[src/rtl/riscv_pkg.sv]
// Shared RISC-V datapath definitions: MemRW encodings, requester ids and
// the dmem arbiter state encoding.
package riscv_pkg;

   typedef enum logic [1:0] {
      MEMRW_RD = 2'b00,
      MEMRW_SW = 2'b01,
      MEMRW_SH = 2'b10,
      MEMRW_SB = 2'b11
   } memrw_e;

   localparam logic REQ_CORE = 1'b0;
   localparam logic REQ_DMA  = 1'b1;

   typedef enum logic {
      ARB    = 1'b0,
      LOCKED = 1'b1
   } arb_state_e;

endpackage

[src/rtl/dmem_store_align.sv]
// Store alignment: turns MemRW, the low address bits and right-aligned store
// data into BRAM byte enables and replicated lane data; flags misaligned stores.
module dmem_store_align
   import riscv_pkg::*;
(
   input  logic [1:0]  memrw,
   input  logic [1:0]  addr_lo,
   input  logic [31:0] wdata,
   output logic [3:0]  we,
   output logic [31:0] din,
   output logic        misalign
);

   always_comb begin
      we       = 4'b0000;
      din      = wdata;
      misalign = 1'b0;
      case (memrw)
         MEMRW_SW: begin
            we       = 4'b1111;
            din      = wdata;
            misalign = (addr_lo != 2'b00);
         end
         MEMRW_SH: begin
            we       = 4'b0011 << {addr_lo[1], 1'b0};
            din      = {2{wdata[15:0]}};
            misalign = addr_lo[0];
         end
         MEMRW_SB: begin
            we  = 4'b0001 << addr_lo;
            din = {4{wdata[7:0]}};
         end
         default: ;
      endcase
      // A misaligned store is dropped: the access still happens, but writes nothing
      if (misalign)
         we = 4'b0000;
   end

endmodule

[src/rtl/dmem_port_arbiter.sv]
// Core/DMA arbiter in front of the single-port data BRAM, with DMA lock bursts
// and tagged read return. Define DMEM_ARB_RR_EN for round-robin instead of core priority.
module dmem_port_arbiter
   import riscv_pkg::*;
#(
   parameter int AWIDTH  = 14,
   parameter int MEM_LAT = 1
`ifndef DMEM_ARB_RR_EN
   ,
   parameter int STARVE_MAX = 4
`endif
)(
   input  logic              clk,
   input  logic              rst,
   input  logic              core_req,
   input  logic [1:0]        core_memrw,
   input  logic [31:0]       core_addr,
   input  logic [31:0]       core_wdata,
   output logic              core_gnt,
   output logic              core_rvalid,
   input  logic              dma_req,
   input  logic [1:0]        dma_memrw,
   input  logic [31:0]       dma_addr,
   input  logic [31:0]       dma_wdata,
   input  logic              dma_lock,
   output logic              dma_gnt,
   output logic              dma_rvalid,
   output logic [31:0]       rdata,
   output logic              mem_en,
   output logic [3:0]        mem_we,
   output logic [AWIDTH-1:0] mem_addr,
   output logic [31:0]       mem_din,
   input  logic [31:0]       mem_dout,
   output logic              err_misalign
);

   arb_state_e state, state_next;

`ifdef DMEM_ARB_RR_EN
   logic last_winner;
`else
   localparam logic [3:0] STARVE_LIM = 4'(STARVE_MAX);
   logic [3:0] starve_cnt;
`endif

   logic [1:0]  sel_memrw;
   logic [31:0] sel_addr;
   logic [31:0] sel_wdata;
   logic [3:0]  align_we;
   logic [31:0] align_din;
   logic        align_misalign;
   logic        rd_issue;
   logic        unused_addr_hi;

   logic [MEM_LAT-1:0] tag_valid;
   logic [MEM_LAT-1:0] tag_id;

   // Grants are decided in the request cycle; nothing is granted while reset is held
   always_comb begin
      core_gnt   = 1'b0;
      dma_gnt    = 1'b0;
      state_next = state;
      if (rst) begin
         case (state)
            ARB: begin
`ifdef DMEM_ARB_RR_EN
               if (core_req && dma_req) begin
                  core_gnt = (last_winner == REQ_DMA);
                  dma_gnt  = (last_winner == REQ_CORE);
               end else begin
                  core_gnt = core_req;
                  dma_gnt  = dma_req;
               end
`else
               if (core_req && !(dma_req && (starve_cnt == STARVE_LIM)))
                  core_gnt = 1'b1;
               else
                  dma_gnt = dma_req;
`endif
               if (dma_gnt && dma_lock)
                  state_next = LOCKED;
            end
            LOCKED: begin
               dma_gnt = dma_req;
               if (dma_gnt && !dma_lock)
                  state_next = ARB;
            end
            default: state_next = ARB;
         endcase
      end
   end

   always_ff @(posedge clk or negedge rst) begin
      if (!rst) begin
         state        <= ARB;
         err_misalign <= 1'b0;
`ifdef DMEM_ARB_RR_EN
         last_winner  <= REQ_DMA;
`else
         starve_cnt   <= 4'd0;
`endif
      end else begin
         state        <= state_next;
         err_misalign <= mem_en && align_misalign;
`ifdef DMEM_ARB_RR_EN
         if (core_gnt)
            last_winner <= REQ_CORE;
         else if (dma_gnt)
            last_winner <= REQ_DMA;
`else
         // The starvation count is frozen during a lock burst
         if (state == ARB) begin
            if (!dma_req || dma_gnt)
               starve_cnt <= 4'd0;
            else if (starve_cnt != STARVE_LIM)
               starve_cnt <= starve_cnt + 4'd1;
         end
`endif
      end
   end

   assign sel_memrw = dma_gnt ? dma_memrw : core_memrw;
   assign sel_addr  = dma_gnt ? dma_addr  : core_addr;
   assign sel_wdata = dma_gnt ? dma_wdata : core_wdata;

   dmem_store_align u_align (
      .memrw    (sel_memrw),
      .addr_lo  (sel_addr[1:0]),
      .wdata    (sel_wdata),
      .we       (align_we),
      .din      (align_din),
      .misalign (align_misalign)
   );

   assign unused_addr_hi = ^sel_addr[31:AWIDTH+2];

   assign mem_en   = core_gnt | dma_gnt;
   assign mem_we   = mem_en ? align_we : 4'b0000;
   assign mem_din  = mem_en ? align_din : 32'd0;
   assign mem_addr = mem_en ? sel_addr[AWIDTH+1:2] : '0;
   assign rd_issue = mem_en && (sel_memrw == MEMRW_RD);

   // Each granted read travels MEM_LAT stages alongside the BRAM so its data returns to the issuer
   always_ff @(posedge clk or negedge rst) begin
      if (!rst) begin
         tag_valid <= '0;
         tag_id    <= '0;
      end else begin
         tag_valid[0] <= rd_issue;
         tag_id[0]    <= dma_gnt ? REQ_DMA : REQ_CORE;
         for (int i = 1; i < MEM_LAT; i++) begin
            tag_valid[i] <= tag_valid[i-1];
            tag_id[i]    <= tag_id[i-1];
         end
      end
   end

   assign core_rvalid = tag_valid[MEM_LAT-1] && (tag_id[MEM_LAT-1] == REQ_CORE);
   assign dma_rvalid  = tag_valid[MEM_LAT-1] && (tag_id[MEM_LAT-1] == REQ_DMA);
   assign rdata       = mem_dout;

endmodule

[config.mk]
export PLATFORM = asap7
export DESIGN_NAME = dmem_port_arbiter
export DESIGN_NICKNAME = d
export VERILOG_FILES = /design/src/rtl/riscv_pkg.sv /design/src/rtl/dmem_store_align.sv /design/src/rtl/dmem_port_arbiter.sv
export SDC_FILE = /design/constraint.sdc
export NUM_CORES = 1
export LEC_CHECK = 0
export BUFFER_PORTS_ARGS = -buffer_cell BUFx2_ASAP7_75t_R
export CAP_MARGIN = 20
export CORE_ASPECT_RATIO = 1.4
export CORE_UTILIZATION = 33
export CORNER = BC
export DETAILED_ROUTE_END_ITERATION = 7
export PLACE_DENSITY_LB_ADDON = 0.3
export SYNTH_ARGS = -nofsm -noshare
export SYNTH_HDL_FRONTEND = slang
export SYNTH_SLANG_ARGS = --single-unit
export TNS_END_PERCENT = 50
[constraint.sdc]
# times in ps, capacitances in fF
create_clock -name clk -period 320 [get_ports clk]
set_clock_uncertainty 15 [all_clocks]
set_input_delay 32 -clock clk [delete_from_list [all_inputs] [get_ports clk]]
set_output_delay 32 -clock clk [all_outputs]
set_load 1 [all_outputs]
* Yosys cells after proc, flatten, opt, wreduce, memory -nomap -nowiden *
Cells that the tools add are included.

operators by class
  equal/unequal tests = 5
  add/sub/neg operators = 1
  reduce and logical (&&, ||, !) cells = 16
  shift-type cells = 2
  bitwise logic cells = 3
  muxes and demuxes = 24

operators by type and width
  operator                                                                  number
  32-bit 2-to-1 mux                                                         2
  32-bit case mux with 2 select lines                                       1
  16-bit 2-to-1 mux                                                         1
  4-bit 2-to-1 mux                                                          4
  14-bit 2-to-1 mux                                                         1
  4-bit case mux with 3 select lines                                        1
  1-bit 2-to-1 mux                                                          10
  1-bit logical AND                                                         8
  1-bit case mux with 2 select lines                                        3
  4-bit by 1-bit adder with 4-bit output (second input constant)            1
  2-bit == test (second input constant)                                     2
  4-bit by 3-bit == test with 1-bit output (second input constant)          1
  4-bit by 3-bit inequality test with 1-bit output (second input constant)  1
  2-bit nonzero test                                                        2
  1-bit by 2-bit left shift with 4-bit output (first input constant)        1
  2-bit by 2-bit left shift with 4-bit output (first input constant)        1
  1-bit zero test                                                           3
  2-bit by 1-bit == test with 1-bit output (second input constant)          1
  2-bit zero test                                                           1
  2-bit 2-to-1 mux                                                          1
  1-bit NOT                                                                 2
  2-bit AND reduction                                                       1
  1-bit logical OR                                                          1
  1-bit bitwise OR                                                          1

word-level totals
  register bits = 8

* Depth between registers and ports, before layout *
Gate-level depths: netlist (run 1).

  word-level depth = 14
  depth in mapped cells = 8
  depth with buffers taken out = 7

* Modules after synthesis *
From an unflattened synthesis (run 1), not the netlist that was laid out.

second synthesis, totals
  cell total of the unflattened synthesis = 348
  area, all modules = 34.059 µm²

modules (own cells, without submodules)
  module             area an instance (µm²)  cells each  times used
  dmem_port_arbiter  25.384                  252         1
  dmem_store_align   8.675                   96          1

* Worst setup path after synthesis (run 1) *
Ideal clock, no wire load.

  kind = register -> output
  start = reg starve_cnt[0]
  end = out mem_we[3]
  required time = 273.0 ps
  stages on the path, launching flop included = 9
  arrival = 226.3 ps
  buffers on the path = 2
  path slack = 46.7 ps
  cell sequence = DFFASRHQNx1 > INVx1 > OR5x1 > BUFx6f > AO32x2 > BUFx6f > NOR2x2 > AND3x1 > OA31x2

between the ends
  word-level cells in the longest chain between the ends = 14
  elaborated cells between the ends (all ways) = 25

RTL lines
  element                                                                                          RTL line                                            source
  start, declared                                                                                  dmem_port_arbiter.sv:43                             logic [3:0] starve_cnt;
  start signal, assigned                                                                           dmem_port_arbiter.sv:116                            starve_cnt <= starve_cnt + 4'd1;
  4-bit by 3-bit == test with 1-bit output *                                                       dmem_port_arbiter.sv:75                             if (core_req && !(dma_req && (starve_cnt == STARVE_LIM)))
  1-bit logical AND *                                                                              dmem_port_arbiter.sv:75
  1-bit zero test *                                                                                dmem_port_arbiter.sv:75
  1-bit logical AND *                                                                              dmem_port_arbiter.sv:75
  1-bit 2-to-1 mux                                                                                 dmem_port_arbiter.sv:75
  1-bit 2-to-1 mux                                                                                 dmem_port_arbiter.sv:64                             case (state)
  1-bit 2-to-1 mux                                                                                 dmem_port_arbiter.sv:63                             if (rst) begin
  1-bit case mux with 2 select lines                                                               dmem_port_arbiter.sv:64
  1-bit 2-to-1 mux                                                                                 dmem_port_arbiter.sv:63
  16-bit 2-to-1 mux / 2-bit 2-to-1 mux (equally long branches)                                     dmem_port_arbiter.sv:123, dmem_port_arbiter.sv:122
  2-bit by 2-bit left shift with 4-bit output (tied with other cells)                              dmem_store_align.sv:25                              we = 4'b0011 << {addr_lo[1], 1'b0};
  4-bit case mux with 3 select lines / 1-bit case mux with 2 select lines (equally long branches)  dmem_store_align.sv:18                              case (memrw)
  4-bit 2-to-1 mux                                                                                 dmem_store_align.sv:36                              if (misalign)
  4-bit 2-to-1 mux *                                                                               dmem_port_arbiter.sv:138                            assign mem_we = mem_en ? align_we : 4'b0000;
  end, declared                                                                                    dmem_port_arbiter.sv:30                             output logic [3:0] mem_we,

Every way passes the cells marked *; elsewhere a longest branch is shown, timed or not. The select of a mux whose other input is x is not followed.

* Worst setup path in the final report (run 1) *
  start = reg starve_cnt[0]
  end = out mem_we[1]

The elaborated chain is that of the path after synthesis.

==> impl_results.md, run 1 <==
* Status: completed
* Critical path class: reg -> out
* Maximum vdd drop at approximately 0.0024 V
* Compound-Gate Fraction of Synth Area at about a third
* Most common cell after layout, fill and taps aside: BUFx2
* Setup crit end kind: output port
* Initial core utilization at between 30% and 40%
* Data arrival time of the critical path at between 200 and 300 ps
* Wire per inst at 2.002 microns
* Hold crit path type: in -> async
* Clk Latency, worst-skew pair at 34 ps
* Antenna Violating Nets Remaining at 0
* Fill count at 520
* Die Wd at 9.924 microns
* GR Util All Layers at ~9%
* Synthesis warning total at 1
* Cell Area, Synth at 29.01 sq um
* Leak Pwr at 27.20 nW
* Via density at ~6.7
* Setup violators final at 0
* Startpoint Class: flop
* Via count at around 3400
* FF+latch count, synth at 8
* Max_cap viols at 0
* Slew at the pin with the worst max-slew slack at 73.76 ps
* Largest net degree at the start of global routing at 30
* Vias in the first global route at 3241
* Slew headroom at 76.95%
* Post-synthesis adder-cell area fraction at 0%
* Total power at 0.0003431 W
* Req. time, crit path at 273 ps
* Largest family of logic cells by synthesized area: simple AND/OR/NAND/NOR gates
* Die height at around 13 microns
* Die Area at about 130 sq um
* PnR worst setup slack at between 4 and 5 ps
* Hold Vio Cnt, Final at 0
* RD Place Congestion at 0.5931
* Clock root buffer master: BUFx4
* Slew Limit Fails at 0
* RSZ-0062 raised after global routing: true
* F_max at 3169 MHz
* Mapped Avg Cell Area at 0.09902 sq um
* Detailed Route Iter0 Violations at 86
* Final #Nets at 601
* Site Rows at 40
* # diodes at 0
* I/O pins at ~260
* Max H-tree Level at 1
* Most frequent cells in the layout: BUFx2, AND3x1, AO21x1
* Period utilisation layout at 98.61%
* DRC Markers at 0
* Fin Hold WS at 5.009 ps
* Clk sinks at 8
* Post-Syn Instances at 293
* TritonCTS clock tree: built
* Synth unique cells at 31
* Peak fanout along the critical path at 6
* Final Critical Period at 315.6 ps
* WL final at ~1000 microns
* Pre-CTS setup slack at -5.383 ps
* Clock transition at the registers of the reported paths at about 10 ps
* GRT Residual Overflow at 0
* Num CTS Buffers at 3
* Xor and xnor area share after synthesis at less than 1%
* Share of cells above drive strength 1 at 60.23%
* Post-DP HPWL at 803.2 microns
* Port bufs at 160
* Simple-Gate Fraction of Synth Area at 39.70%
* Power Dens Cells at roughly 8000 nW/um^2
* First-pass GRT wire length at approximately 1500 microns
* Core ar. at 85.15 sq um
* Post-synthesis sequential area ratio at 10.45%
* Area growth from synthesis to layout at 43.62%
* Finished Core Util at 48.94%
* Drt first pass iters at 4
* Clock buffer depth at 2
[flip-flops by register name (all words and copies together), names as in the netlist]
signal	count
tag_id	1
err_misalign	1
state	1
tag_valid	1
starve_cnt	4
[final cells by class]
type / count / area (sq um) / share of cell area [%]
Clock buffer: 3 / 0.3062 / 0.7348
Sequential cell: 8 / 3.033 / 7.278
Timing Repair Buffer: 181 / 13.66 / 32.79
Multi-Input combinational cell: 215 / 21.14 / 50.73
Timing Repair inverter: 1 / 0.08748 / 0.2099
Inverter: 14 / 0.7582 / 1.819
Tap cell: 80 / 2.333 / 5.598
Tie cell: 8 / 0.3499 / 0.8397
[critical path, cell delays in order, from the launching register on]
cell and delay [ps]:
DFFASRHQNx1 43, INVx1 10, OR5x2 48, BUFx3 21, AO32x1 31, XOR2x2 23
OR2x2 16, OA211x2 26, BUFx2 14
[Yosys cell counts]
cell / number / area, sq um
AND2x2: 30 / 2.624
AND2x4: 1 / 0.1458
AND3x1: 67 / 5.861
AND4x1: 2 / 0.2041
AO21x1: 44 / 3.849
AO221x1: 1 / 0.1458
AO222x2: 8 / 1.400
AO31x2: 1 / 0.2333
AO32x1: 3 / 0.3499
AO32x2: 1 / 0.1312
AOI21x1: 1 / 0.1166
AOI22x1: 1 / 0.1458
BUFx2: 49 / 3.572
BUFx3: 3 / 0.2624
BUFx6f: 3 / 0.4374
DFFASRHQNx1: 8 / 3.033
INVx1: 13 / 0.5686
INVx4: 1 / 0.08748
NAND2x1: 4 / 0.3499
NAND2x2: 1 / 0.1458
NOR2x1: 3 / 0.2624
NOR2x2: 1 / 0.1458
OA211x2: 19 / 2.216
OA21x2: 4 / 0.4082
OA31x2: 1 / 0.2187
OAI21x1: 1 / 0.1166
OR2x2: 2 / 0.1750
OR3x1: 17 / 1.487
OR5x1: 1 / 0.1166
TIEHIx1: 1 / 0.04374
XOR2x2: 1 / 0.1604
[what timing repair did]
| item | in CTS | in global routing |
|---|---|---|
| setup buffers | 3 | 5 |
| hold endpoints to repair | 8 | 0 |
| gates cloned | 0 | 2 |
| endpoints found under the setup margin | 18 | 18 |
| gates resized for setup | 6 | 8 |
| pin swaps | 2 | 4 |
| hold buffers | 1 | 0 |
[final timing paths]
check	start	end	slack, ps	cells after the start
max reg2reg	starve_cnt[3]$_DFFE_PN0P_	err_misalign$_DFF_PN0_	82	7
max in group asynchronous	rst	starve_cnt[2]$_DFFE_PN0P_	272	3
min in group clk	dma_lock	state$_DFFE_PN0P_	6	4
max	starve_cnt[0]$_DFFE_PN0P_	mem_we[1]	4	8
min reg2reg	starve_cnt[2]$_DFFE_PN0P_	starve_cnt[2]$_DFFE_PN0P_	41	2
min	rst	err_misalign$_DFF_PN0_	5	3
[report_power, final]
group          internal [W]  leakage [nW]  switching, W
combinational      0.000143          26.1      0.000117
clock             0.0000223         0.228     0.0000131
sequential        0.0000403         0.862    0.00000738
[cells by family after synthesis]
family,count (synthesis)
DFF,8
AOI/OAI and AO/OA,85
xor gates and xnor gates,1
buffers and inverters,69
other,1
and+or+nand+nor,129
[layer usage]
layer / global-route usage, % / wire length (microns)
M2: 16.54 / 316
M3: 18.47 / 473
M4: 4.655 / 144
M5: 2.962 / 84
M6: 0.3405 / 2
M7: 0 / 0
[per-stage QoR]
step | TNS (ps) | cells | area (sq um)
after floorplan | 0 | 300 | 29.32
after CTS | 0 | 503 | 40.96
final | 0 | 510 | 41.67
after global placement | -37.00 | 496 | 40.01
after global routing | -2.019 | 510 | 41.67
after detailed placement | -41.09 | 496 | 40.01
Power figures use the tool's default switching activity.
==> run 2: changes to the inputs <==
--- a/config.mk
+++ b/config.mk
@@ -7,7 +7,7 @@
 export LEC_CHECK = 0
 export BUFFER_PORTS_ARGS = -buffer_cell BUFx2_ASAP7_75t_R
 export CAP_MARGIN = 20
-export CORE_ASPECT_RATIO = 1.4
+export CORE_ASPECT_RATIO = 1.25
 export CORE_UTILIZATION = 33
 export CORNER = BC
 export DETAILED_ROUTE_END_ITERATION = 7
==> impl_results.md, run 2 (same netlist as run 1, synthesis figures left out) <==
* Routed M2 length at 341 microns (+7.9%)
* RD Place Congestion at 0.5542 (-6.6%)
* Vias in the first global route at 3164 (-2.4%)
* # diodes at 0 (unchanged)
* Port bufs at 160 (unchanged)
* Sequential Power Share at 14.7% (+0.8 points)
* Die Area at 129.6 sq um (-0.23%)
* RSZ-0062 raised after global routing: false
* First-pass GRT wire length at 1492 microns (+0.61%)
* Post-DP HPWL at 805.1 microns (+0.24%)
* Reg area at 3.033 sq um (unchanged)
* P_int at 0.0001906 W (-7.1%)
* TritonCTS clock tree: built
* Req. time, crit path at 273 ps (about the same)
* Status: completed
* Setup crit end kind: output port
* Most common cell after layout, fill and taps aside: BUFx2
* Final #Nets at 596 (-0.83%)
* Power Dens Cells at 7942 nW/um^2 (-3.5%)
* Combinational power share at 77.6% (+1.8 points)
* Final Critical Period at 313.1 ps (-2.444 ps)
* Via density at 6.856 (+2.2%)
* Max_cap viols at 0 (unchanged)
* Antenna Violating Nets Remaining at 0 (unchanged)
* Drt first pass iters at 4 (unchanged)
* Hold Vio Cnt, Final at 0 (unchanged)
* Slew Limit Fails at 0 (unchanged)
* Sw frac at 41.51% (+1.3 points)
* Dpl cell area at 39.83 sq um (-0.44%)
* Num CTS Buffers at 3 (unchanged)
* Clock buffer depth at 2 (unchanged)
* Worst setup path startpoint: starve_cnt[3]$_DFFE_PN0P_
* Wire per inst at 2.032 microns (+1.5%)
* Setup violators final at 0 (unchanged)
* M3 WL post-DR at 455 microns (-3.8%)
* Slew headroom at 80.16% (+3.2 points)
* Reg with most FFs: starve_cnt
* Largest net degree at the start of global routing at 38 (+27%)
* Via count at 3435 (+0.41%)
* Period utilisation layout at 97.85% (-0.76 points)
* Peak fanout along the critical path at 29 (+23)
* Core ar. at 85.32 sq um (+0.21%)
* Die height at 12.48 microns (-4.7%)
* Area growth from synthesis to layout at 41.46%
* Reg2reg start: starve_cnt[3]$_DFFE_PN0P_
* Clock root buffer master: BUFx2
* Clk Latency, worst-skew pair at 28 ps (-7 ps)
* DRC Markers at 0 (unchanged)
* M4 wire len at 139 microns (-3.5%)
* Area occupied by multi-input gates at 21.14 sq um (unchanged)
* Die Wd at 10.39 microns (+4.7%)
* F_max at 3194 MHz (+0.78%)
* Sw power at 0.0001353 W (-1.9%)
* Fill count at 530 (+1.9%)
* Initial core utilization at 34.01% (-0.070 points)
* GRT Residual Overflow at 0 (unchanged)
* Data arrival time of the critical path at 266 ps (-2 ps)
* Critical path class: reg -> out
* Clock transition at the registers of the reported paths at 11 ps (+2 ps)
* Startpoint Class: flop
* GR Util All Layers at 8.813% (+0.031 points)
* Maximum vdd drop at 0.001958 V (-19%)
* Max reg flops at 4 (unchanged)
* Max H-tree Level at 1 (unchanged)
* Fin area at 41.04 sq um (-1.5%)
* Most frequent cells in the layout: BUFx2, AND3x1, AO21x1
* Leak Pwr at 27.01 nW (-0.71%)
* Detailed Route Iter0 Violations at 142 (+65%)
* Site Rows at 38 (-5.0%)
* Clk pwr share at 7.7% (-2.6 points)
* Share of cells above drive strength 1 at 59.76% (-0.47 points)
* Setup total negative slack at 0 ps (unchanged)
* I/O pins at 257 (unchanged)
* Slew at the pin with the worst max-slew slack at 63.50 ps (-10.25 ps)
* WL final at 1018 microns (-0.29%)
* Clk sinks at 8 (unchanged)
* Hold crit path type: in -> async
-- run 2: cell types whose count changed in the layout (fill, tap and decap cells not counted), sizes merged --
cell / before / now
INV: 15 / 14
BUF: 184 / 180
-- run 2: layer usage --
layer | vias up | part of all wire [%] | GRT usage (%)
M1 | 1297 | - | -
M7 | - | 0 | 0
M4 | 125 | 14 | 3.459
M6 | 0 | 0.098 | 0.3391
M3 | 297 | 45 | 17.37
M5 | 12 | 7.8 | 3.098
M2 | 1704 | 33 | 18.79
-- run 2: final cells by class --
type,count,share of cell area [%]
sequential,8,7.389
tie,8,0.8526
timing repair buffer,177,32.65
tap,76,5.400
multi-input combinational,215,51.51
inverter,14,1.670
clock buffer,3,0.5329
-- run 2: timing repair --
item,4_1_cts,5_1_grt
hold buffers,1,0
resized for setup,6,3
pin swaps,3,2
endpoints found under the setup margin,17,17
cloned,0,2
hold endpoints to repair,8,0
setup buffers,2,3
-- run 2: worst paths after layout --
kind / endpoint / slack, ps / cells past startpoint
min reg2reg: starve_cnt[2]$_DFFE_PN0P_ / 40 / 2
max reg2reg: err_misalign$_DFF_PN0_ / 75 / 7
min in group clk: state$_DFFE_PN0P_ / 12 / 4
max in group asynchronous: err_misalign$_DFF_PN0_ / 264 / 3
min: state$_DFFE_PN0P_ / 10 / 3
max: mem_din[31] / 7 / 8
-- run 2: per-stage QoR --
step / total power [W] / instances / util, % / worst slack, ps / hold WS [ps]
after floorplan: 0.0002314 / 300 / - / 46.73 / 0.09650
after global placement: 0.0002919 / 490 / 46.68 / 5.186 / 35.91
after detailed placement: 0.0002932 / 490 / 46.68 / 4.733 / 36.10
after CTS: 0.0003225 / 496 / 47.45 / 0.9935 / 9.606
after global routing: 0.0003387 / 501 / 48.10 / 0.1870 / 9.892
final: 0.0003260 / 501 / 48.10 / 6.882 / 9.993
-- run 2: power groups by stage --
stage / clock network (W) / logic, W / registers, W
2_1_floorplan: 0 / 0.000181 / 0.0000501
3_3_place_gp: 0 / 0.000243 / 0.0000485
3_5_place_dp: 0 / 0.000245 / 0.0000485
4_1_cts: 0.0000255 / 0.000249 / 0.0000481
5_1_grt: 0.0000267 / 0.000263 / 0.0000486
6_report: 0.0000252 / 0.000253 / 0.0000479
-- run 2: worst max-delay path, cell delays in order (launching register included) --
cell         delay (ps)
DFFASRHQNx1          45
INVx1                11
OR5x2                48
AND2x6               23
INVx6                14
AOI22x1              15
AND3x1               29
AO222x2              36
BUFx2                15
==> run 3: changes to the inputs <==
--- a/config.mk
+++ b/config.mk
@@ -11,7 +11,7 @@
 export CORE_UTILIZATION = 33
 export CORNER = BC
 export DETAILED_ROUTE_END_ITERATION = 7
-export PLACE_DENSITY_LB_ADDON = 0.3
+export PLACE_DENSITY_LB_ADDON = 0.15
 export SYNTH_ARGS = -nofsm -noshare
 export SYNTH_HDL_FRONTEND = slang
 export SYNTH_SLANG_ARGS = --single-unit
==> impl_results.md, run 3 (same netlist as run 1, synthesis figures left out) <==
* Status: completed
* GR Util All Layers at 8.792% (-0.020 points)
* Most frequent cells in the layout: BUFx2, AND3x1, AO21x1
* Clk Latency, worst-skew pair at 27 ps (about the same)
* Port bufs at 160 (unchanged)
* Reg with most FFs: starve_cnt
* Site Rows at 38 (unchanged)
* Largest net degree at the start of global routing at 35 (-7.9%)
* Maximum vdd drop at 0.002027 V (+3.5%)
* GR Layer Usage M2 at 16.92% (-1.9 points)
* Leak Pwr at 26.30 nW (-2.6%)
* Hold crit path type: in -> async
* Most common cell after layout, fill and taps aside: BUFx2
* DRC Markers at 0 (unchanged)
* Initial core utilization at 34.01% (unchanged)
* Slew Limit Fails at 0 (unchanged)
* Wire per inst at 1.990 microns (-2.1%)
* Final Critical Period at 311.5 ps (-1.649 ps)
* Total power at 0.0003215 W (-1.4%)
* Clock buffer depth at 2 (unchanged)
* PnR worst setup slack at 8.531 ps (+1.649 ps)
* F_max at 3211 MHz (+0.53%)
* I/O pins at 257 (unchanged)
* Max_cap viols at 0 (unchanged)
* Clk sinks at 8 (unchanged)
* Detailed Route Iter0 Violations at 82 (-42%)
* Reg2Reg Setup Slack at 81 ps (+6 ps)
* FF-to-FF path depth at 6 (-1)
* Most used routing layer: M3
* Share of cells above drive strength 1 at 59.14% (-0.62 points)
* Setup violators final at 0 (unchanged)
* Reg2reg start: state$_DFFE_PN0P_
* Area growth from synthesis to layout at 40.60%
* Num CTS Buffers at 3 (unchanged)
* Clock transition at the registers of the reported paths at 11 ps (about the same)
* Setup crit end kind: output port
* Slew headroom at 82.03% (+1.9 points)
* Core ar. at 85.32 sq um (unchanged)
* Grt M3 use at 17.59% (+0.22 points)
* RSZ-0062 raised after global routing: false
* Power Dens Cells at 7881 nW/um^2 (-0.77%)
* Via density at 6.614 (-3.5%)
* Sequential Power Share at 14.9% (+0.2 points)
* WL final at 989 microns (-2.8%)
* P_int at 0.0001880 W (-1.4%)
* Dpl cell area at 39.77 sq um (-0.15%)
* Critical path class: reg -> out
* Startpoint Class: flop
* Fill count at 535 (+0.94%)
* Reg-to-Reg End: err_misalign$_DFF_PN0_
* Combinational power share at 77.6% (about the same)
* Max H-tree Level at 1 (unchanged)
* Vias in the first global route at 3175 (+0.35%)
* Clock root buffer master: BUFx2
* First-pass GRT wire length at 1489 microns (-0.20%)
* Sw power at 0.0001334 W (-1.4%)
* RD Place Congestion at 0.5807 (+4.8%)
* Peak fanout along the critical path at 29 (unchanged)
* Max reg flops at 4 (unchanged)
* Die Area at 129.6 sq um (unchanged)
* Req. time, crit path at 273 ps (about the same)
* Die height at 12.48 microns (unchanged)
* Hold Vio Cnt, Final at 0 (unchanged)
* Sw frac at 41.50% (about the same)
* Drt first pass iters at 4 (unchanged)
* Placed Cells at 490 (unchanged)
* Antenna Violating Nets Remaining at 0 (unchanged)
* GRT Residual Overflow at 0 (unchanged)
* Die Wd at 10.39 microns (unchanged)
* TritonCTS clock tree: built
* Finished Layout Cells at 497 (-0.80%)
* Final #Nets at 592 (-0.67%)
* Period utilisation layout at 97.33% (-0.52 points)
* Data arrival time of the critical path at 264 ps (-2 ps)
* Clk pwr share at 7.6% (about the same)
* Finished Core Util at 47.81% (-0.29 points)
* Pre-CTS setup slack at -4.496 ps (-9.229 ps)
* Via count at 3287 (-4.3%)
* Post-DP HPWL at 805.7 microns (about the same)
* Fin area at 40.79 sq um (-0.60%)
* # diodes at 0 (unchanged)
* GR Layer Usage M4 at 4.910% (+1.5 points)
* Slew at the pin with the worst max-slew slack at 57.49 ps (-6.014 ps)
-- run 3: cell types whose count changed in the layout (fill, tap and decap cells not counted) --
cell       change
AO32x1         +1
AO32x2         -1
BUFx6f         +2
AND2x2         +1
BUFx4          -2
AND2x4         -1
CKINVDCx8      +1
BUFx10         -1
BUFx3          -3
INVx6          -1
-- run 3: area by class of cell --
type	instances	area (sq um)	area share [%]
tie	8	0.3499	0.8578
multi-input combinational	215	21.07	51.64
inverter	14	0.8894	2.180
tap	76	2.216	5.432
clock buffer	3	0.2187	0.5361
sequential	8	3.033	7.434
timing repair buffer	173	13.02	31.92
-- run 3: critical path: stages, from the launching register on --
cell	delay, ps
DFFASRHQNx1	43
INVx1	10
OR5x2	50
AND2x6	25
CKINVDCx8	10
AOI22x1	14
BUFx6f	19
OR3x1	20
OA211x2	25
BUFx2	15
-- run 3: power groups by stage --
stage / Clock, W / Sequential (W) / Combinational (W)
2_1_floorplan: 0 / 0.0000501 / 0.000181
3_3_place_gp: 0 / 0.0000484 / 0.000244
3_5_place_dp: 0 / 0.0000485 / 0.000244
4_1_cts: 0.0000251 / 0.0000479 / 0.000247
5_1_grt: 0.0000264 / 0.0000486 / 0.000260
6_report: 0.0000243 / 0.0000478 / 0.000249
-- run 3: per-stage QoR --
step / setup TNS, ps / hold slack, ps
2_1_floorplan: 0 / 0.09650
3_3_place_gp: -25.41 / 35.98
3_5_place_dp: -33.41 / 36.42
4_1_cts: 0 / 10.83
5_1_grt: 0 / 10.77
6_report: 0 / 10.81
-- run 3: timing repair --
action | in CTS | in global routing
hold endpoints to repair | 3 | 0
resized for setup | 5 | 4
pin swaps | 1 | 1
endpoints found under the setup margin | 18 | 9
setup buffers | 1 | 2
hold buffers | 1 | 0
cloned | 0 | 0
-- run 3: how the worst max path moves through the flow --
stage	endpoint	from	cells after the start	slack [ps]
after CTS	mem_din[11]	starve_cnt[0]$_DFFE_PN0P_	8	0.2
after floorplan	mem_we[3]	starve_cnt[0]$_DFFE_PN0P_	8	47
after global placement	mem_din[13]	dma_req	10	-3
after detailed placement	mem_din[13]	dma_req	10	-4
after global routing	mem_din[8]	starve_cnt[0]$_DFFE_PN0P_	9	2
final	mem_din[13]	starve_cnt[0]$_DFFE_PN0P_	9	9
-- run 3: layer usage --
metal	vias to the layer above	wire [microns]
M1	1289	-
M2	1605	320
M3	256	442
M4	117	143
M5	20	78
M6	0	3
M7	-	0
